[src/rtl/axis_block_unpacker_if.sv]
// rtl/axis_block_unpacker_if.sv - cfg, FIFO read port and AXI-Stream output bundle of the block unpacker
interface axis_block_unpacker_if #(
  parameter int DATA_WIDTH = 128,
  parameter int WORD_WIDTH = 32,
  parameter int CNT_WIDTH  = 16
);
  logic [CNT_WIDTH-1:0]  cfg_blocks;
  logic                  cfg_valid;
  logic                  cfg_ready;
  logic [DATA_WIDTH-1:0] in_tdata;
  logic                  in_tvalid;
  logic                  in_tready;
  logic [WORD_WIDTH-1:0] m_axis_tdata;
  logic                  m_axis_tvalid;
  logic                  m_axis_tready;
  logic                  m_axis_tlast;
  logic                  busy;
  logic                  done;

  // Environment side: supplies cfg, FIFO data and downstream ready
  modport master (
    output cfg_blocks, cfg_valid, in_tdata, in_tvalid, m_axis_tready,
    input  cfg_ready, in_tready, m_axis_tdata, m_axis_tvalid, m_axis_tlast, busy, done
  );

  // Unpacker side
  modport slave (
    input  cfg_blocks, cfg_valid, in_tdata, in_tvalid, m_axis_tready,
    output cfg_ready, in_tready, m_axis_tdata, m_axis_tvalid, m_axis_tlast, busy, done
  );
endinterface

[src/rtl/axis_block_unpacker.sv]
// rtl/axis_block_unpacker.sv - pops whole blocks from the FIFO and serialises them onto AXI-Stream words
module axis_block_unpacker #(
  parameter int DATA_WIDTH = 128,
  parameter int WORD_WIDTH = 32,
  parameter int CNT_WIDTH  = 16,
  parameter bit MSW_FIRST  = 1'b1
) (
  input  logic                 clk,
  input  logic                 reset,
  axis_block_unpacker_if.slave bus
);
  localparam int RATIO = DATA_WIDTH / WORD_WIDTH;
  localparam int WCW   = (RATIO > 1) ? $clog2(RATIO) : 1;

  typedef enum logic [1:0] {IDLE, FETCH, SEND} state_e;

  state_e                state_q;
  logic [DATA_WIDTH-1:0] shreg_q;
  logic [DATA_WIDTH-1:0] shreg_d;
  logic [DATA_WIDTH-1:0] shreg_adv;
  logic [WORD_WIDTH-1:0] word_out;
  logic [CNT_WIDTH-1:0]  blocks_left_q;
  logic [WCW-1:0]        word_cnt_q;
  logic                  done_q;
  logic                  last_word;
  logic                  last_block;

  // The outgoing word always sits at one end of the shift register; advancing
  // shifts the next word into that position.
  if (MSW_FIRST) begin : gen_msw
    assign word_out  = shreg_q[DATA_WIDTH-1 -: WORD_WIDTH];
    assign shreg_adv = {shreg_q[DATA_WIDTH-WORD_WIDTH-1:0], {WORD_WIDTH{1'b0}}};
  end else begin : gen_lsw
    assign word_out  = shreg_q[WORD_WIDTH-1:0];
    assign shreg_adv = {{WORD_WIDTH{1'b0}}, shreg_q[DATA_WIDTH-1:WORD_WIDTH]};
  end

  assign last_word  = (word_cnt_q == WCW'(RATIO - 1));
  assign last_block = (blocks_left_q == CNT_WIDTH'(1));

  // All outputs decode registered state only, so tvalid/tdata/tlast never
  // depend on tready within the same cycle.
  assign bus.cfg_ready     = (state_q == IDLE);
  assign bus.in_tready     = (state_q == FETCH);
  assign bus.busy          = (state_q != IDLE);
  assign bus.m_axis_tvalid = (state_q == SEND);
  assign bus.m_axis_tlast  = (state_q == SEND) && last_word && last_block;
  assign bus.m_axis_tdata  = word_out;
  assign bus.done          = done_q;

  // Next shift-register contents: load on FIFO pop, shift on a non-final word handshake
  always_comb begin
    shreg_d = shreg_q;
    if (state_q == FETCH && bus.in_tvalid) begin
      shreg_d = bus.in_tdata;
    end else if (state_q == SEND && bus.m_axis_tready && !last_word) begin
      shreg_d = shreg_adv;
    end
  end

  // Block/word sequencing FSM; a held word keeps its data until accepted
  always_ff @(posedge clk) begin
    if (reset) begin
      state_q       <= IDLE;
      shreg_q       <= '0;
      blocks_left_q <= '0;
      word_cnt_q    <= '0;
      done_q        <= 1'b0;
    end else begin
      done_q  <= 1'b0;
      shreg_q <= shreg_d;
      case (state_q)
        IDLE: begin
          if (bus.cfg_valid && bus.cfg_blocks != '0) begin
            blocks_left_q <= bus.cfg_blocks;
            state_q       <= FETCH;
          end
        end
        FETCH: begin
          if (bus.in_tvalid) begin
            word_cnt_q <= '0;
            state_q    <= SEND;
          end
        end
        SEND: begin
          if (bus.m_axis_tready) begin
            if (!last_word) begin
              word_cnt_q <= word_cnt_q + 1'b1;
            end else if (last_block) begin
              blocks_left_q <= '0;
              word_cnt_q    <= '0;
              done_q        <= 1'b1;
              state_q       <= IDLE;
            end else begin
              blocks_left_q <= blocks_left_q - 1'b1;
              state_q       <= FETCH;
            end
          end
        end
        default: state_q <= IDLE;
      endcase
    end
  end
endmodule

[src/flat_wrapper.sv]
// flat-port wrapper written by rule: the top's interface ports become plain ports
module axis_block_unpacker_flat 
#(
  parameter int DATA_WIDTH = 128,
  parameter int WORD_WIDTH = 32,
  parameter int CNT_WIDTH  = 16,
  parameter bit MSW_FIRST  = 1'b1
)
  (clk, reset, bus_cfg_blocks, bus_cfg_valid, bus_in_tdata, bus_in_tvalid, bus_m_axis_tready, bus_cfg_ready, bus_in_tready, bus_m_axis_tdata, bus_m_axis_tvalid, bus_m_axis_tlast, bus_busy, bus_done);
  axis_block_unpacker_if #(.DATA_WIDTH(DATA_WIDTH), .WORD_WIDTH(WORD_WIDTH), .CNT_WIDTH(CNT_WIDTH)) bus_i ();
  input  logic clk;
  input  logic reset;
  input wire logic [$bits(bus_i.cfg_blocks)-1:0] bus_cfg_blocks;
  input wire logic [$bits(bus_i.cfg_valid)-1:0] bus_cfg_valid;
  input wire logic [$bits(bus_i.in_tdata)-1:0] bus_in_tdata;
  input wire logic [$bits(bus_i.in_tvalid)-1:0] bus_in_tvalid;
  input wire logic [$bits(bus_i.m_axis_tready)-1:0] bus_m_axis_tready;
  output wire logic [$bits(bus_i.cfg_ready)-1:0] bus_cfg_ready;
  output wire logic [$bits(bus_i.in_tready)-1:0] bus_in_tready;
  output wire logic [$bits(bus_i.m_axis_tdata)-1:0] bus_m_axis_tdata;
  output wire logic [$bits(bus_i.m_axis_tvalid)-1:0] bus_m_axis_tvalid;
  output wire logic [$bits(bus_i.m_axis_tlast)-1:0] bus_m_axis_tlast;
  output wire logic [$bits(bus_i.busy)-1:0] bus_busy;
  output wire logic [$bits(bus_i.done)-1:0] bus_done;
  assign bus_i.cfg_blocks = bus_cfg_blocks;
  assign bus_i.cfg_valid = bus_cfg_valid;
  assign bus_i.in_tdata = bus_in_tdata;
  assign bus_i.in_tvalid = bus_in_tvalid;
  assign bus_i.m_axis_tready = bus_m_axis_tready;
  assign bus_cfg_ready = bus_i.cfg_ready;
  assign bus_in_tready = bus_i.in_tready;
  assign bus_m_axis_tdata = bus_i.m_axis_tdata;
  assign bus_m_axis_tvalid = bus_i.m_axis_tvalid;
  assign bus_m_axis_tlast = bus_i.m_axis_tlast;
  assign bus_busy = bus_i.busy;
  assign bus_done = bus_i.done;
  axis_block_unpacker #(.DATA_WIDTH(DATA_WIDTH), .WORD_WIDTH(WORD_WIDTH), .CNT_WIDTH(CNT_WIDTH), .MSW_FIRST(MSW_FIRST)) u_core (.clk(clk), .reset(reset), .bus(bus_i));
endmodule
[config.mk]
export PLATFORM = ihp-sg13g2
export DESIGN_NAME = axis_block_unpacker_flat
export DESIGN_NICKNAME = d
export VERILOG_FILES = /design/src/rtl/axis_block_unpacker_if.sv /design/src/rtl/axis_block_unpacker.sv /design/src/flat_wrapper.sv
export SDC_FILE = /design/constraint.sdc
export NUM_CORES = 1
export LEC_CHECK = 0
export ABC_AREA = 1
export BUFFER_PORTS_ARGS = -buffer_cell sg13g2_buf_4
export CAP_MARGIN = 20
export CORE_ASPECT_RATIO = 0.9
export CORE_MARGIN = 24
export CORE_UTILIZATION = 32
export DETAILED_ROUTE_END_ITERATION = 7
export REMOVE_ABC_BUFFERS = 1
export SLEW_MARGIN = 10
export SYNTH_ARGS = -nofsm -noshare
export SYNTH_HDL_FRONTEND = slang
export SYNTH_SLANG_ARGS = --single-unit
[constraint.sdc]
create_clock -name clk -period 1.4 [get_ports clk]
set_clock_uncertainty 0.1 [all_clocks]
set_input_delay 0.21 -clock clk [delete_from_list [all_inputs] [get_ports clk]]
set_output_delay 0.21 -clock clk [all_outputs]
set_load 0.01 [all_outputs]
==> summary.txt, run 1 <==
Layout cell share with drive strength beyond 1 = 22.62%
Leading area contributor after synthesis = dfrbpq_1
Relative slew margins = 92.58%
Global-route wire length before repair = 56.68 mm
Register share of total power = 48.2%
Hold Crit Start = reset
Die height = 245.0 um
Crit path max fanout = 2
Endpoint type of the worst setup path = primary output
Inst Count DP = 1257
Worst path bufs/invs = 1
Layout Nets = 1603
CTS buffer count = 49
Lkg Pwr = 1446 nW
Fin crit period = 1.489 ns
CTS tree = built
Metal2 WL = 19.77 mm
RSZ-0062 raised after global routing = true
Final Hold Violating Endpoints = 0
Clk buf depth = 3
First-pass iteration count of the detailed router = 4
Avg Inst Size Synth = 15.72 um2
Synth top area cells = dfrbpq_1 53%, a22oi_1 10%, a21oi_1 8.5%
Vias = 7625
Clock power share = 38.1%
Fmax = 671.5 MHz
Worst vdd ir = 13.19 mV
DRT antenna net count = 0
Metal4 WL post-DR = 402 um
Critical path's slowest cell = dfrbpq_2
Tap Cells = 0
Buffers on Ports = 186
Max cap viols = 0
Reg2reg setup slack = 0.09 ns
R2R cell count = 9
Yosys top cell area share = 52.90%
FP Rows = 51
Placer congestion estimate = 0.5756
Max-fanout violation count = 1
Vias per cell = 5.212
Startpoint Class = flip-flop
Hold crit path type = in -> reg
Starting Density = 32.71%
Worst-margin pin slew = 0.1861 ns
Vias in the first global route = 8272
Total GRT Usage = 7.376%
Initial drt markers = 410
Top Metal Used = Metal4
Tot Pwr = 12.96 mW
Routed WL = 36.82 mm
Synth Register Bits = 149
Switching part of the total = 18.89%
R2R Path End = u_core.blocks_left_q[10]
Root Buffer = buf_8
Register area share after synthesis = 52.90%
PwrDens = 585.7 mW/mm2
Area growth, synth to finish = 60.33%
Die X = 266.9 um
Core region area = 0.04220 mm2
Clock transition at path regs = 0.03 ns
Top-count cell post-synth = dfrbpq_1
Crit path kind = reg -> out
Fin crit share = 106.4%
Part of the power in combinational logic = 13.7%
Finished Core Util = 52.45%
Crit-path cells = nor2_2 -> nand3_1 -> nor2_2 -> nand4_1 -> nor2b_2 -> buf_8
P_int = 10.51 mW
Post-route setup slack = -0.08916 ns
Final Slew Violations = 0
Die area = 0.06541 mm2
WL per Instance = 25.17 um
Detailed Place HPWL = 27.14 mm
Count of final setup violators = 1
Worst-skew pair later-pin latency = 0.37 ns
WHS Endpoint = u_core.shreg_q[110]
Top_reg_cell synth = dfrbpq_1
Data required, critical path = 1.09 ns
Data arrival, critical path = 1.18 ns
CTS sink cnt = 149
Largest net degree at the start of global routing = 17
Ant. Diodes = 0
Mapped Area = 0.01380 mm2
Ys Warns = 1
Sw Pwr = 2.448 mW
Gr ovfl total = 0
DRC = 0
Hold Path Cell Cnt = 3
Post-synthesis cell count = 878
Metal3 WL post-DR = 16.65 mm
R2R Path Start = u_core.state_q[1]
Ports = 187
Failing checks = max-fanout violations, negative setup slack
Crit-path leading delay family = simple AND/OR/NAND/NOR gates
Worst path max stage delay = 0.18 ns
CTS H-tree depth = 5
Count of unique library cells instantiated by Yosys = 26
Initial antenna violation count = 0
Non-filler cells, final = 1463
Worst path most repeated cell = nor2_2
Commonest cells in the synthesized netlist = 149 x dfrbpq_1, 129 x a21oi_1, 128 x a22oi_1, 116 x nand2_1, 90 x nor2b_1
Status = complete, but fails checks
==> kinds of logic after synthesis <==
logic type | Yosys count | synth area share (%)
AND/OR/NAND/NOR | 318 | 18.86
AO/OA/AOI/OAI | 275 | 19.73
flip-flops | 149 | 52.90
buffers and inverters | 131 | 8.047
XOR/XNOR | 4 | 0.4208
other | 1 | 0.05259
==> cell usage in the layout (no fill, tap or decap), types with 3 or more instances in the layout <==
cell type      count
inv_1             30
dlygate4sd3_1    137
nor2b_2            3
o21ai_1           18
nor2_2            11
buf_16            16
nand2_1          113
tiehi            149
nand2b_1           6
dfrbpq_2           4
nor2_1            58
dfrbpq_1         145
xnor2_1            3
nor3_1             4
a21oi_1          127
buf_4            194
nand2_2            5
buf_1             99
buf_8             56
inv_2              6
nor2b_1           87
nor3_2             3
buf_2             29
a22oi_1          128
nand3_1           23
==> worst register-to-register path, delay by kind of cell, from the launching register on <==
kind / cells / stage delay, ns
flip-flops: 1 / 0.19
AND/OR/NAND/NOR: 3 / 0.27
AO/OA/AOI/OAI: 1 / 0.11
buffers and inverters: 5 / 0.52
==> registers in the layout (all words and copies together), names as in the netlist <==
name and cells:
u_core.shreg_q 128, u_core.state_q 2, u_core.word_cnt_q 2, u_core.blocks_left_q 16, u_core.bus.done 1
==> through the flow <==
| step | TNS [ns] | worst slack (ns) | hold slack [ns] | cell area (um2) |
|---|---|---|---|---|
| detailed placement | -0.6090 | -0.09503 | 0.1937 | 18060 |
| global placement | 0 | 0.02379 | 0.1886 | 18040 |
| CTS | -0.1531 | -0.1531 | 0.005587 | 21970 |
| finish | -0.08916 | -0.08916 | 0.008690 | 22130 |
| floorplan | -333.42 | -2.855 | 0.1627 | 13930 |
| global route | -0.2479 | -0.2323 | 0.001789 | 22130 |
==> layout make-up <==
type                    count  area, um2
fillers                  2323      20060
multi-input cells         597       5445
inverters                  26      157.9
clock buffers              49       1504
clock inverters            11      59.88
flip-flops and latches    149       7307
repair buffers            482       6577
tie cells                 149       1081
==> how the worst max path moves through the flow <==
stage / depth (start not counted) / startpoint / end / slack (ns)
4_1_cts: 6 / u_core.blocks_left_q[13] / bus_m_axis_tlast / -0.15
3_5_place_dp: 10 / u_core.state_q[1] / u_core.shreg_q[69] / -0.1
2_1_floorplan: 7 / u_core.state_q[1] / u_core.shreg_q[102] / -2.86
6_report: 6 / u_core.blocks_left_q[12] / bus_m_axis_tlast / -0.09
3_3_place_gp: 8 / u_core.state_q[1] / u_core.shreg_q[103] / 0.02
5_1_grt: 6 / u_core.blocks_left_q[12] / bus_m_axis_tlast / -0.23
==> power groups by stage <==
stage               sequential (mW)  combinational [mW]  clock, mW
global route                   6.26                1.94       5.24
detailed placement             6.29                1.44          0
floorplan                      6.27               0.664          0
global placement               6.28                1.42          0
CTS                            6.24                1.72       5.03
finish                         6.25                1.77       4.94
==> per-layer routing <==
metal | up-vias | global-route usage, %
Metal3 | 77 | 12.35
Metal5 | - | 0
Metal1 | 4146 | -
Metal4 | 0 | 0
Metal2 | 3402 | 17.68
==> repair_timing <==
item | CTS | global route
gates resized for setup | 17 | 30
endpoints found under the setup margin | 25 | 131
setup buffers | 7 | 3
pin swaps | 4 | 11
hold buffers | 137 | 0
hold endpoints to repair | 137 | 0
Note: power is estimated with default switching activity, not from simulation.
==> run 2: changes to the inputs <==
Settings changed: ABC_AREA 1 to not set.
Clock period 1.4 ns to 1.8 ns, I/O delays scaled along.
==> run 2 against run 1 <==
  * The run ends with max-fanout violations unresolved
  * Non-clock buffer count fell by 23
  * Cell count fell by 1.1%
  * Core utilization fell by 4.4 points
  * Total power fell by 25%
  * Sequential power fell by 23%
  * Cell area fell by 1.3%
  * Die area rose by 6.5%
  * Clock power fell by 22%
  * First-iteration DRC count rose by 24%
  * Largest power group unchanged
==> summary.txt, run 2 <==
PwrDens = 446.0 mW/mm2
Commonest cells in the synthesized netlist = 149 x dfrbpq_1, 116 x nor2_1, 101 x nor3_1, 100 x and2_1, 98 x a221oi_1
Endpoint type of the worst setup path = primary output
CTS tree = built
DRT antenna net count = 0
CTS sink cnt = 149
Avg Inst Size Synth = 16.42 um2
Mapped Area = 0.01491 mm2
Setup TNS = 0 ns
Ant. Diodes = 0
Vias = 8064
Post-synthesis cell count = 908
Detailed Place HPWL = 29.13 mm
Startpoint Class = flip-flop
Metal2 WL = 21.50 mm
Starting Density = 32.77%
Fin crit share = 97.12%
Hold_ws = 0.01614 ns
First-pass iteration count of the detailed router = 5
Initial antenna violation count = 0
Root Buffer = buf_8
Top_reg_cell synth = dfrbpq_1
Die area = 0.06964 mm2
Data arrival, critical path = 1.38 ns
Hold Path Cell Cnt = 3
Count of final setup violators = 0
Hold crit path type = in -> reg
Core region area = 0.04549 mm2
Top Registers = u_core.shreg_q (128), u_core.blocks_left_q (16)
Status = complete, but fails checks
Synth top area cells = dfrbpq_1 49%, a221oi_1 9.5%, nor3_1 6.1%
Count of unique library cells instantiated by Yosys = 30
Layout Nets = 1587
Max cap viols = 0
Lkg Pwr = 1648 nW
CTS buffer count = 49
Final Hold Violating Endpoints = 0
Yosys top cell area share = 48.97%
Final Slew Violations = 0
R2R cell count = 8
Buffers on Ports = 186
Tot Pwr = 9.745 mW
Global-route wire length before repair = 59.12 mm
Die X = 275.5 um
Routed WL = 38.53 mm
Vias in the first global route = 8532
Tap Cells = 0
Clk buf depth = 3
Largest Register = u_core.shreg_q
Top Metal Used = Metal4
Sw Pwr = 1.772 mW
Worst-skew pair later-pin latency = 0.37 ns
Leading area contributor after synthesis = dfrbpq_1
Max-fanout violation count = 1
Metal3 WL post-DR = 16.19 mm
Metal4 WL post-DR = 839 um
Register area share after synthesis = 48.97%
Most frequent cells in the layout = 192 x buf_4, 149 x tiehi, 145 x dfrbpq_1
Ys Warns = 1
Switching part of the total = 18.19%
Vias per cell = 5.573
Part of the power in combinational logic = 11.1%
Failing checks = max-fanout violations
Gr ovfl total = 0
Fmax = 572.0 MHz
Max reg flops = 128
Clock power share = 39.6%
Post-route setup slack = 0.05179 ns
Pre-CTS WS = 0.1926 ns
DRC = 0
Register share of total power = 49.4%
Initial drt markers = 510
Placer congestion estimate = 0.5370
Clock transition at path regs = 0.02 ns
Top-count cell post-synth = dfrbpq_1
WL per Instance = 26.63 um
Ports = 187
Worst-margin pin slew = 0.3364 ns
Crit path max fanout = 3
Total GRT Usage = 7.228%
Synth Register Bits = 149
RSZ-0062 raised after global routing = true
Finished Core Util = 48.04%
Area growth, synth to finish = 46.57%
Relative slew margins = 86.58%
Fin crit period = 1.748 ns
CTS H-tree depth = 5
Commonest non-fill, non-tap cell in the layout = buf_4
Data required, critical path = 1.43 ns
Largest net degree at the start of global routing = 17
P_int = 7.971 mW
FP Rows = 53
Worst vdd ir = 7.096 mV
Crit path kind = reg -> out
Layout cell share with drive strength beyond 1 = 18.73%
Die height = 252.8 um
run 2: changes by cell type after synthesis, sizes merged, moves of 11 or more:
cell	before	now
nor2b	90	2
a21oi	129	59
nand3	23	34
nor3	7	102
a22oi	128	9
buf	105	128
nor2	69	116
a221oi	0	98
inv	26	10
and2	0	100
nand2	118	37
run 2: layout make-up:
class | count | area (um2)
tie | 149 | 1081
clock inverter | 11 | 59.88
inverter | 10 | 54.43
timing repair buffer | 459 | 5831
sequential | 149 | 7307
multi-input combinational | 620 | 6011
fill | 2621 | 23640
clock buffer | 49 | 1504
run 2: cells by family after synthesis:
family | synth area share (%)
DFF | 48.97
AOI/OAI and AO/OA | 15.55
other | 0.04869
and+or+nand+nor | 24.67
buffers and inverters | 10.76
run 2: what timing repair did:
item | in CTS | in global routing
pin swaps | 4 | 9
hold buffers | 113 | 0
setup buffers | 22 | 6
gates resized for setup | 3 | 5
hold endpoints to repair | 112 | 0
endpoints found under the setup margin | 1 | 8
gates cloned | 0 | 0
run 2: power groups by stage:
stage               clock network [mW]  registers [mW]  logic (mW)
floorplan                            0            4.83       0.419
global placement                     0            4.84       0.874
detailed placement                   0            4.85       0.882
CTS                               3.91            4.81        1.07
global route                      4.09            4.82        1.18
finish                            3.86            4.81        1.08
run 2: worst max-delay path, stage by stage (launching register included):
cell and delay, ns:
dfrbpq_2 0.19, or4_1 0.25, nor4_2 0.17, nand4_1 0.15, nor2_1 0.12, buf_4 0.13
run 2: metal layers:
layer / global-route usage, % / vias up
Metal1: - / 4261
Metal2: 18.61 / 3646
Metal4: 0 / 0
Metal3: 11.07 / 157
Metal5: 0 / -
run 2: path summary, 6_finish.rpt:
kind                            startpoint                  end  slack [ns]
setup / recovery  u_core.blocks_left_q[12]     bus_m_axis_tlast        0.05
hold / removal            bus_in_tdata[69]   u_core.shreg_q[69]        0.02
setup reg to reg         u_core.state_q[1]  u_core.shreg_q[121]        0.12
hold reg to reg          u_core.shreg_q[1]    u_core.shreg_q[1]        0.20
run 2: metrics by stage:
| step | std cells | instance area [um2] |
|---|---|---|
| floorplan | 928 | 14430 |
| global placement | 1252 | 18250 |
| detailed placement | 1252 | 18250 |
| CTS | 1447 | 21830 |
| global route | 1447 | 21850 |
| finish | 1447 | 21850 |
